===== src/rtl/mcp3_req_queue008_pkg.sv =====
// Shared constants, types and helpers for the 8-source request queue front end.
package mcp3_req_queue008_pkg;

    localparam int MCP3_NUM_SRC  = 8;
    localparam int MCP3_SRC_ID_W = 3;

    typedef enum logic [1:0] {
        CNT_EMPTY = 2'd0,
        CNT_ONE   = 2'd1,
        CNT_FULL  = 2'd2
    } fifo_cnt_e;

    // True when no more than one bit of v is set.
    function automatic logic onehot0(input logic [MCP3_NUM_SRC-1:0] v);
        return (v & (v - MCP3_NUM_SRC'(1))) == {MCP3_NUM_SRC{1'b0}};
    endfunction

endpackage


===== src/rtl/mcp3_req_queue008_fifo2.sv =====
// Two-entry in-order command queue for one source: head in slot0, tail in slot1.
module mcp3_req_fifo2
    import mcp3_req_queue008_pkg::*;
#(
    parameter int DATA_WIDTH = 64
) (
    input  logic                  clock,
    input  logic                  reset_n,
    input  logic                  push_valid,
    input  logic [DATA_WIDTH-1:0] push_data,
    input  logic                  pop,
    output logic                  ready,
    output logic                  nonempty,
    output logic                  full,
    output logic                  underflow,
    output logic [DATA_WIDTH-1:0] head
);

    fifo_cnt_e             count_q, count_d;
    logic [DATA_WIDTH-1:0] slot0_q, slot0_d;
    logic [DATA_WIDTH-1:0] slot1_q, slot1_d;
    logic                  push_s;
    logic                  pop_s;

    // Next-state computation for occupancy and payload slots.
    always_comb begin
        push_s  = push_valid & ready;
        pop_s   = pop & nonempty;
        count_d = count_q;
        slot0_d = slot0_q;
        slot1_d = slot1_q;
        case ({push_s, pop_s})
            2'b10: begin
                case (count_q)
                    CNT_EMPTY: begin
                        slot0_d = push_data;
                        count_d = CNT_ONE;
                    end
                    CNT_ONE: begin
                        slot1_d = push_data;
                        count_d = CNT_FULL;
                    end
                    default: count_d = count_q;
                endcase
            end
            2'b01: begin
                slot0_d = slot1_q;
                count_d = (count_q == CNT_FULL) ? CNT_ONE : CNT_EMPTY;
            end
            // Push and pop together only happen at one entry: new data becomes head.
            2'b11: begin
                slot0_d = push_data;
                count_d = count_q;
            end
            default: count_d = count_q;
        endcase
    end

    // Occupancy register; reset empties the queue.
    always_ff @(posedge clock or negedge reset_n) begin
        if (!reset_n) begin
            count_q <= CNT_EMPTY;
        end else begin
            count_q <= count_d;
        end
    end

    // Payload storage, deliberately not reset.
    always_ff @(posedge clock) begin
        slot0_q <= slot0_d;
        slot1_q <= slot1_d;
    end

    // Status flags derived from registered occupancy only.
    always_comb begin
        ready     = (count_q == CNT_EMPTY) | (count_q == CNT_ONE);
        nonempty  = (count_q == CNT_ONE) | (count_q == CNT_FULL);
        full      = (count_q == CNT_FULL);
        underflow = pop & (count_q == CNT_EMPTY);
        head      = slot0_q;
    end

endmodule


===== src/rtl/mcp3_req_queue008.sv =====
// Requestor front end of the 8-way round-robin arbiter: per-source queues, winner mux,
// downstream handshake and sticky protocol-error detection on req_clear.
module mcp3_req_queue008
    import mcp3_req_queue008_pkg::*;
#(
    parameter int DATA_WIDTH = 64
) (
    input  logic                                 clock,
    input  logic                                 reset_n,
    input  logic [MCP3_NUM_SRC-1:0]              src_valid,
    input  logic [MCP3_NUM_SRC*DATA_WIDTH-1:0]   src_data,
    output logic [MCP3_NUM_SRC-1:0]              src_ready,
    output logic [MCP3_NUM_SRC-1:0]              req_bus,
    output logic [MCP3_NUM_SRC-1:0]              req_bus_2pending,
    input  logic                                 winner_valid,
    input  logic [MCP3_SRC_ID_W-1:0]             winner,
    input  logic [MCP3_NUM_SRC-1:0]              req_clear,
    output logic                                 req_taken,
    output logic                                 out_valid,
    output logic [DATA_WIDTH-1:0]                out_data,
    output logic [MCP3_SRC_ID_W-1:0]             out_src,
    input  logic                                 out_ready,
    output logic                                 err_clear
);

    logic [MCP3_NUM_SRC-1:0] pop_s;
    logic [MCP3_NUM_SRC-1:0] underflow_s;
    logic [DATA_WIDTH-1:0]   head_s [MCP3_NUM_SRC];
    logic                    clr_multi_s;
    logic                    clr_untaken_s;
    logic                    clr_legal_s;
    logic                    err_clear_d;
    logic                    err_clear_q;

    for (genvar gi = 0; gi < MCP3_NUM_SRC; gi++) begin : g_src
        mcp3_req_fifo2 #(
            .DATA_WIDTH (DATA_WIDTH)
        ) u_fifo (
            .clock      (clock),
            .reset_n    (reset_n),
            .push_valid (src_valid[gi]),
            .push_data  (src_data[gi*DATA_WIDTH +: DATA_WIDTH]),
            .pop        (pop_s[gi]),
            .ready      (src_ready[gi]),
            .nonempty   (req_bus[gi]),
            .full       (req_bus_2pending[gi]),
            .underflow  (underflow_s[gi]),
            .head       (head_s[gi])
        );
    end

    // Winner mux, handshake, and pop gating: a malformed req_clear pops nothing.
    always_comb begin
        out_valid     = winner_valid & req_bus[winner];
        out_data      = head_s[winner];
        out_src       = winner;
        req_taken     = out_valid & out_ready;
        clr_multi_s   = ~onehot0(req_clear);
        clr_untaken_s = (req_clear != {MCP3_NUM_SRC{1'b0}}) & ~req_taken;
        clr_legal_s   = ~clr_multi_s & ~clr_untaken_s;
        pop_s         = clr_legal_s ? req_clear : {MCP3_NUM_SRC{1'b0}};
        err_clear_d   = err_clear_q | clr_multi_s | clr_untaken_s
                        | ((req_clear & ~req_bus) != {MCP3_NUM_SRC{1'b0}})
                        | (underflow_s != {MCP3_NUM_SRC{1'b0}});
        err_clear     = err_clear_q;
    end

    // Sticky protocol-error flag, cleared only by reset.
    always_ff @(posedge clock or negedge reset_n) begin
        if (!reset_n) begin
            err_clear_q <= 1'b0;
        end else begin
            err_clear_q <= err_clear_d;
        end
    end

endmodule


===== config.mk =====
export PLATFORM = ihp-sg13g2
export DESIGN_NAME = mcp3_req_queue008
export DESIGN_NICKNAME = d
export VERILOG_FILES = /design/src/rtl/mcp3_req_queue008_pkg.sv /design/src/rtl/mcp3_req_queue008_fifo2.sv /design/src/rtl/mcp3_req_queue008.sv
export SDC_FILE = /design/constraint.sdc
export NUM_CORES = 1
export LEC_CHECK = 0
export ABC_AREA = 1
export BUFFER_PORTS_ARGS = -buffer_cell sg13g2_buf_1
export CORE_MARGIN = 30
export CORE_UTILIZATION = 41
export CTS_BUF_LIST = sg13g2_buf_4
export DETAILED_ROUTE_END_ITERATION = 10
export HOLD_SLACK_MARGIN = 0.1
export PLACE_DENSITY = 0.66
export SETUP_SLACK_MARGIN = 0.02
export SLEW_MARGIN = 40
export SYNTH_ARGS = -nofsm -noshare
export SYNTH_HDL_FRONTEND = slang
export SYNTH_SLANG_ARGS = --single-unit

===== constraint.sdc =====
create_clock -name clock -period 3.1 [get_ports clock]
set_clock_uncertainty 0.05 [all_clocks]
set_input_delay 0.31 -clock clock [delete_from_list [all_inputs] [get_ports clock]]
set_output_delay 0.31 -clock clock [all_outputs]
set_load 0.05 [all_outputs]

* Yosys cells after proc, flatten, opt, wreduce, memory -nomap -nowiden
Cells that the tools add are included.
Cells by class: multipliers 0, add/subtract/negate cells 1, equality and inequality tests 56, muxes and demuxes 46, magnitude comparators 2, bitwise operators 55, divide/modulo/power cells 0, reductions and logical operators 52, shift-type cells 0
Operators with widths (number):
- 64-bit case mux with 3 select lines | 8
- 64-bit 2-to-1 mux | 10
- 64-bit binary-select mux with 3-bit select | 1
- 2-bit case mux with 2 select lines | 16
- 2-bit equality test (second input constant) | 24
- 2-bit AND reduction | 24
- 2-bit by 1-bit equality test with 1-bit output (second input constant) | 16
- 1-bit AND | 28
- 3-bit by 1-bit inequality test with 1-bit output (second input constant) | 8
- 3-bit nonzero test | 8
- 8-bit nonzero test | 3
- 1-bit bitwise OR | 20
- 8-bit AND | 2
- 2-bit zero test | 8
- 2-bit by 1-bit inequality test with 1-bit output (second input constant) | 8
- 2-bit nonzero test | 8
- 1-bit 2-to-1 mux | 9
- 8-bit zero test | 1
- 8-bit 2-to-1 mux | 1
- 8-bit NOT | 1
- 8-bit by 1-bit subtractor with 8-bit output (second input constant) | 1
- 4-bit greater-or-equal comparator (second input constant) | 1
- 3-bit by 4-bit < comparator with 1-bit output (second input constant) | 1
- 3-bit NOT with 4-bit output | 1
- 2 further kinds | 4
Storage, ports and cells: latch bits 0, register bits 1041, memories kept 0, memory bits (read-only) 0, memory bits (writable) 0, output and inout bits 94

* Logic depth before layout (Yosys ltp)
Gate-level depths: netlist (run 1).
depth in word-level cells 15, depth in mapped cells 20

* By module
A second synthesis (run 1) with hierarchy kept.
Unflattened totals: cells, all modules 7348, area total of the unflattened synthesis 101742.2 um2
Modules (own cells, without submodules):
- mcp3_req_fifo2 | cells an instance 793, times used 8, seq. area each 6368.5 um2, area an instance 11604.9 um2
- mcp3_req_queue008 | cells an instance 1004, times used 1, seq. area each 49.0 um2, area an instance 8903.3 um2

* Worst setup path before layout (run 1)
OpenSTA, ideal clock, no wires.
kind input-to-reg, start in winner[2], end reg g_src[4].u_fifo.slot1_q[35], path buffers 8, data arrival time 1.615 ns, stages 19, slack 1.315 ns, cells stage by stage buf_8 -> inv_1 -> buf_2 -> nand2_1 -> nand3_1 -> nor2b_1 -> nor2b_2 -> nand3_1 -> nand2_2 -> buf_8 -> buf_8 -> nand3_1 -> buf_8 -> nand3_1 -> buf_4 -> buf_16 -> buf_16 -> nand2_2 -> nand2_1
Between the ends: word-level cells in the longest chain between the ends 12
Ends and longest elaborated chain:
- start, declared | line mcp3_req_queue008.sv:16 | input logic [MCP3_SRC_ID_W-1:0] winner,
- 1-bit binary-select mux with 3-bit select | line mcp3_req_queue008.sv:54 | out_valid = winner_valid & req_bus[winner];
- 1-bit 2-to-1 mux (implied by the code) | line mcp3_req_queue008.sv:54
- 1-bit AND | line mcp3_req_queue008.sv:54
- 1-bit AND | line mcp3_req_queue008.sv:57 | req_taken = out_valid & out_ready;
- 1-bit NOT | line mcp3_req_queue008.sv:59 | clr_untaken_s = (req_clear != {MCP3_NUM_SRC{1'b0}}) & ~req_taken;
- 1-bit AND | line mcp3_req_queue008.sv:59
- 1-bit NOT | line mcp3_req_queue008.sv:60 | clr_legal_s = ~clr_multi_s & ~clr_untaken_s;
- 1-bit AND | line mcp3_req_queue008.sv:60
- 8-bit 2-to-1 mux | line mcp3_req_queue008.sv:61 | pop_s = clr_legal_s ? req_clear : {MCP3_NUM_SRC{1'b0}};
- 1-bit AND | line mcp3_req_queue008_fifo2.sv:28 | pop_s = pop & nonempty;
- 2-bit equality test | line mcp3_req_queue008_fifo2.sv:32 | case ({push_s, pop_s})
- 2-bit AND reduction (no line)
- end signal, assigned | line mcp3_req_queue008_fifo2.sv:71 | slot1_q <= slot1_d;
- end, declared | line mcp3_req_queue008_fifo2.sv:21 | logic [DATA_WIDTH-1:0] slot1_q, slot1_d;
Every way passes these cells. The select of a mux whose other input is x is not followed. A chain may end at the register's enable or synchronous reset.

* Worst setup path after layout (run 1)
start in winner[2], end out out_data[39]
Between the ends: word-level cells in the longest chain between the ends 4
Ends and longest elaborated chain:
- 3-bit NOT with 4-bit output (implied by the code) | line mcp3_req_queue008.sv:55 | out_data = head_s[winner];
- 64-bit binary-select mux with 3-bit select | line mcp3_req_queue008.sv:55
- 64-bit 2-to-1 mux (implied by the code) (2 in series) | line mcp3_req_queue008.sv:55
- end, declared | line mcp3_req_queue008.sv:20 | output logic [DATA_WIDTH-1:0] out_data,
Every way passes these cells. The select of a mux whose other input is x is not followed.

==> run summary, run 1 <==
post-CTS sizing: 0
Clock Sinks: 1,041
Worst path most repeated cell: buf_1
XOR/XNOR Fraction of Synth Area: 0.1051%
max-fanout violation count: 1
Yosys cell types: 28
count of pins over their slew limit: 0
worst path buffer plus inverter count: 7
H-tree depth: 5
Port Buffers: 628
total CTS buffers: 241
Post-Route WL: 356,800 µm
crit-path cells: buf_1 > inv_1 > buf_4 > buf_1 > buf_1 > o21ai_1 > o21ai_1 > buf_1 > mux2_1 > buf_8
vias: 67,200
area delta synth->final: 32.07%
Final Hold Vio Count: 0
post-route setup slack: 0.1061 ns
Final Cycle Share: 96.58%
worst vdd ir: 16,850 µV
MaxCap Viol Count: 0
run status: finished, violations left
post-synthesis cell area: 110,500 µm²
setup TNS: 0 ns
main combinational cell family by area after synthesis: simple AND/OR/NAND/NOR gates
GRT overflow: 0
failing checks: fanout limit
CORE AREA: 268,700 µm²
Leak Pwr: 8511 nW
global-route wire length before repair: 495,400 µm
HP Class: in2reg
hpwl dp: 278,000 µm
worst slack, placed: 0.1676 ns
simple-gate share of the synthesized area: 32.57%
Die W: 579.2 µm
Die Ht: 579.2 µm
post-synthesis area per instance: 13.83 µm²
Iter 0 DRT Violations: 5,685
TAP cells: 0
Power Density: 323.0 nW/µm²
post-synthesis sequential area ratio: 46.15%
Slew @ Worst Pin: 0.7419 ns
Max-slew headroom: 70.41%
slowest cell on the critical path: o21ai_1
Worst-path clk slew: 0.04 ns
Starting Density: 41.12%
R2R Setup Slk: 0.29 ns
Synth Instances: 7,992
Skew-Pair Late Insertion Delay: 0.71 ns
Routed Antenna Nets: 0
Critical Path RT: 2.74 ns
yosys warns: 1
RSZ-0062 raised after global routing: false
power after layout: 47.13 mW
commonest non-fill, non-tap cell in the layout: nand2_1
IO Pins: 629
Tot GR Track Use: 12.97%
NumNets Final: 11,930
Fmax: 334.0 MHz
area of the die: 335,400 µm²
clock buffer depth: 4
ratio of cells with drive above 1 in the final layout: 4.638%
vias in the first global route: 64,580
Sequential Area: 51,000 µm²
filler instances: 15,120
complex-gate fraction of the synthesized area: 8.536%
Yosys reg bits: 1,041
clock root buffer: buf_4
Rows: 137
delay-heaviest family, CP: buffers and inverters
gp weighted congestion: 0.5731
multi-input logic area: 46,700 µm²
Worst Path Arrival: 2.63 ns
mux share of post-synthesis cell area: 1.051%
DRC Markers: 0
Final setup viols: 0
kind of critical path: in2out
CP max FO: 8
Tmin final: 2.994 ns
Worst path max stage delay: 0.61 ns
DR WL/cell: 30.98 µm
Vias/cell: 5.836
largest net degree at the start of global routing: 17
most frequent cells in the layout: nand2_1, buf_1, dlygate4sd3_1
CTS tree: built
antenna violations before repair: 2
first drt pass iteration count: 7
startpoint types: input port
Worst Setup End Kind: primary output
kinds of logic after synthesis:
kind of cell	Yosys count
mux	64
compound gates	1039
other cells	1
simple gates	4374
buf+inv	1465
flops	1041
xor+xnor	8
worst min-delay path, delay by kind of cell:
family                 cells  cell delay, ns
buffers and inverters      2            0.44
AO/OA/AOI/OAI              1            0.04
AND/OR/NAND/NOR            3            0.15
timing repair:
item	CTS	global route
setup buffers	0	7
endpoints found under the hold margin	1033	234
hold buffers	886	233
setup endpoints to repair	0	10
sequential cells by signal (all words and copies together) (netlist names):
name,flops
err_clear,1
g_src.u_fifo.slot1_q,512
g_src.u_fifo.count_q,16
g_src.u_fifo.head,512
path summary, 6_finish.rpt:
path / from / endpoint / depth (start not counted)
worst max-delay path: winner[2] / out_data[39] / 10
worst min-delay path: src_data[241] / g_src[3].u_fifo.head[49] / 6
worst max register to register: g_src[7].u_fifo.count_q[0] / g_src[3].u_fifo.slot1_q[63] / 18
worst min register to register: g_src[5].u_fifo.slot1_q[22] / g_src[5].u_fifo.slot1_q[22] / 2
max in group asynchronous: reset_n / g_src[6].u_fifo.count_q[0] / 3
min in group asynchronous: reset_n / g_src[3].u_fifo.count_q[0] / 3
synth_stat cells:
cell | n | area (µm²)
buf_8 | 133 | 3137
buf_1 | 471 | 3418
nand2_1 | 2520 | 18290
nand3_1 | 31 | 281.2
nor4_1 | 1 | 10.89
nand2b_1 | 8 | 72.58
buf_2 | 81 | 734.8
mux2_1 | 64 | 1161
a21oi_1 | 644 | 5842
and2_1 | 3 | 27.22
buf_4 | 85 | 1234
nand4_1 | 1033 | 11250
inv_1 | 678 | 3690
buf_16 | 12 | 544.3
nor2b_2 | 3 | 38.10
dfrbpq_1 | 1041 | 51000
nor2b_1 | 8 | 72.58
nor2_2 | 1 | 10.89
nor3_1 | 1 | 9.072
a22oi_1 | 1 | 10.85
nor2_1 | 662 | 4805
o21ai_1 | 393 | 3565
xnor2_1 | 8 | 116.1
nor4_2 | 1 | 21.77
a221oi_1 | 1 | 14.52
nand2_2 | 102 | 1110
inv_2 | 5 | 36.29
tiehi | 1 | 7.258
layout make-up:
class / count / area share (%)
timing repair buffer: 2920 / 22.50
sequential: 1041 / 34.94
antenna: 2 / 0.007459
tie: 1024 / 5.092
clock inverter: 120 / 0.5085
inverter: 683 / 2.554
multi-input combinational: 5485 / 32.00
clock buffer: 241 / 2.397
per-stage QoR:
| stage | hold slack, ns | cell area [µm²] | util (%) | std cells |
|---|---|---|---|---|
| CTS | 0.1001 | 142000 | 52.86 | 11270 |
| detailed placement | 0.2279 | 123300 | 45.90 | 10030 |
| finish | 0.2302 | 145900 | 54.31 | 11520 |
| global placement | 0.2256 | 123300 | 45.89 | 10020 |
| floorplan | 0.2147 | 117900 | - | 9015 |
| global route | 0.06815 | 145900 | 54.31 | 11520 |
where the power goes:
group	total, mW	internal, mW	switching [mW]
Sequential	28.2	25.8	2.36
Combinational	12.2	4.60	7.62
Clock	6.71	3.01	3.69
Total	47.1	33.5	13.7
routing by layer:
layer	global-route usage, %	up-vias	routed length, µm
Metal3	21.98	3629	164900
Metal1	-	32910	-
Metal4	2.071	86	36750
Metal2	28.57	30570	154500
Metal5	0	-	657
Note: power is estimated with default switching activity, not from simulation.
==> run 2, diff against run 1 <==
Clock period 3.1 ns to 3.3 ns, I/O delays scaled along.
==> run 2 against run 1 <==
The flow still finishes with violations (fanout limit). Register-to-register slack better by 0.08 ns. Flip-flop and latch count unchanged. Highest routed layer unchanged. Critical path depth up 2. Worst setup slack better by 0.10 ns. Hold slack worse by 0.043 ns. Non-clock buffer count down 251. Via count down 3.1%. Routed wire length down 3.0%. Global-route usage down 0.31 points. Core utilization down 1.4 points. Largest cell class unchanged. Total power down 7.0%.
==> run summary, run 2 (synthesis results as in run 1) <==
Placed Area: 122,600 µm² (-0.59%)
Critical Path RT: 2.92 ns (+0.18 ns)
Final setup viols: 0 (unchanged)
kind of critical path: in2out
total CTS buffers: 239 (-0.83%)
failing checks: fanout limit
Metal4 WL: 31,000 µm (-16%)
Clock Sinks: 1,041 (unchanged)
WL Metal3: 162,700 µm (-1.3%)
Fmax: 323.5 MHz
R2R Setup Slk: 0.37 ns (+0.08 ns)
MaxCap Viol Count: 0 (unchanged)
commonest non-fill, non-tap cell in the layout: nand2_1
CORE AREA: 268,700 µm² (unchanged)
depth of the worst register-to-register path: 15 (-3)
worst hold stages: 6 (unchanged)
clock root buffer: buf_4
startpoint types: input port
post-CTS sizing: 0 (unchanged)
Final Cycle Share: 93.67%
TAP cells: 0 (unchanged)
Slew @ Worst Pin: 0.4859 ns (-0.2561 ns)
clock buffer depth: 4 (unchanged)
worst path buffer plus inverter count: 9 (+2)
RSZ-0062 raised after global routing: false
worst vdd ir: 17,560 µV (+4.2%)
Starting Density: 41.12% (unchanged)
DRC Markers: 0 (unchanged)
Iter 0 DRT Violations: 4,686 (-18%)
largest net degree at the start of global routing: 17 (unchanged)
count of pins over their slew limit: 0 (unchanged)
Tmin final: 3.091 ns
H-tree depth: 5 (unchanged)
Worst path most repeated cell: buf_1
Max-slew headroom: 80.62% (+10 points)
Worst Path Arrival: 2.71 ns (+0.08 ns)
antenna violations before repair: 11 (+9)
area of the die: 335,400 µm² (unchanged)
area delta synth->final: 28.67%
filler instances: 15,550 (+2.8%)
Power Density: 308.4 nW/µm² (-4.5%)
gp weighted congestion: 0.5692 (-0.68%)
Port Buffers: 628 (unchanged)
Final Hold Vio Count: 0 (unchanged)
Skew-Pair Late Insertion Delay: 0.72 ns (about the same)
GRT overflow: 0 (unchanged)
first drt pass iteration count: 5 (-2)
Vias/cell: 5.778 (-0.98%)
Metal2 Routed Length: 150,900 µm (-2.4%)
global-route wire length before repair: 482,500 µm (-2.6%)
worst reg2reg endpoint: g_src[5].u_fifo.slot1_q[36]
run status: finished, violations left
Core Util, Final: 52.92% (-1.4 points)
Leak Pwr: 8625 nW (+1.3%)
Post-Route WL: 346,100 µm (-3.0%)
Tot GR Track Use: 12.66% (-0.31 points)
Routed Antenna Nets: 0 (unchanged)
post-route insts no fill: 11,270 (-2.2%)
setup TNS: 0 ns (unchanged)
hpwl dp: 274,800 µm (-1.1%)
Die W: 579.2 µm (unchanged)
max-fanout violation count: 1 (unchanged)
# placed instances: 9,964 (-0.63%)
vias in the first global route: 62,860 (-2.7%)
Hold Startpoint: req_clear[0]
delay-heaviest family, CP: buffers and inverters
slowest cell on the critical path: buf_1
crit-path cells: buf_1 > inv_1 > buf_1 > buf_2 > buf_1 > buf_1 > buf_1 > buf_1 > o21ai_1 > o21ai_1 > mux2_1 > buf_8
IO Pins: 629 (unchanged)
Worst Setup End Kind: primary output
NumNets Final: 11,680 (-2.1%)
Worst Hold End: g_src[0].u_fifo.head[62]
CP max FO: 8 (unchanged)
Rows: 137 (unchanged)
Die Ht: 579.2 µm (unchanged)
CTS tree: built
Worst R2R Start: g_src[1].u_fifo.count_q[0]
fin area: 142,200 µm² (-2.6%)
HP Class: in2reg
Worst path max stage delay: 0.31 ns (-0.30 ns)
ratio of cells with drive above 1 in the final layout: 4.572% (-0.066 points)
Worst-path clk slew: 0.05 ns (about the same)
vias: 65,100 (-3.1%)
most frequent cells in the layout: nand2_1, buf_1, dfrbpq_1
DR WL/cell: 30.71 µm (-0.87%)
-- run 2: per-layer routing --
metal / vias up / GRT usage (%) / share of wire (%)
Metal1: 32410 / - / -
Metal5: - / 0.09806 / 0.43
Metal3: 3015 / 21.81 / 47
Metal4: 93 / 1.876 / 9.0
Metal2: 29580 / 27.47 / 44
-- run 2: cell type report --
class,instances,area (µm²),area share (%)
Sequential cell,1041,51000,35.87
Multi-Input combinational cell,5485,46700,32.85
Timing Repair Buffer,2669,29040,20.43
Tie cell,1024,7432,5.227
Inverter,683,3727,2.621
Clock buffer,241,3498,2.460
Clock inverter,121,772.9,0.5436
Antenna cell,3,16.33,0.01148
-- run 2: how the worst max path moves through the flow --
stage,from,end,slack (ns),cells past startpoint
after floorplan,winner[2],g_src[4].u_fifo.slot1_q[35],1.50,19
after detailed placement,winner[2],out_data[22],0.26,12
after global routing,winner[2],out_data[16],0.09,12
after global placement,winner[2],out_data[15],0.31,12
final,winner[2],out_data[15],0.21,12
after CTS,winner[2],out_data[15],0.25,12
-- run 2: stage by stage --
| step | setup WS, ns | hold slack (ns) | total power, mW |
|---|---|---|---|
| 3_3_place_gp | 0.3092 | 0.2249 | 36.54 |
| 2_1_floorplan | 1.495 | 0.2147 | 32.34 |
| 5_1_grt | 0.08940 | 0.09961 | 45.86 |
| 6_report | 0.2089 | 0.1868 | 43.85 |
| 3_5_place_dp | 0.2550 | 0.2282 | 36.81 |
| 4_1_cts | 0.2478 | 0.1001 | 43.41 |
-- run 2: repair_timing --
| item | 4_1_cts | 5_1_grt |
|---|---|---|
| endpoints found under the hold margin | 1030 | 209 |
| setup buffers | 0 | 2 |
| hold buffers | 727 | 209 |
| setup endpoints to repair | 0 | 4 |
-- run 2: power by group --
part | total, mW | switching, mW | internal, mW
Clock | 6.30 | 3.45 | 2.84
Combinational | 11.1 | 7.06 | 4.08
Sequential | 26.4 | 2.14 | 24.3
-- run 2: worst min-delay path, cell delays in order --
cell	delay [ns]
buf_1	0.08
inv_1	0.11
nor2_1	0.19
nand4_1	0.10
nand2_1	0.06
nand2_1	0.03
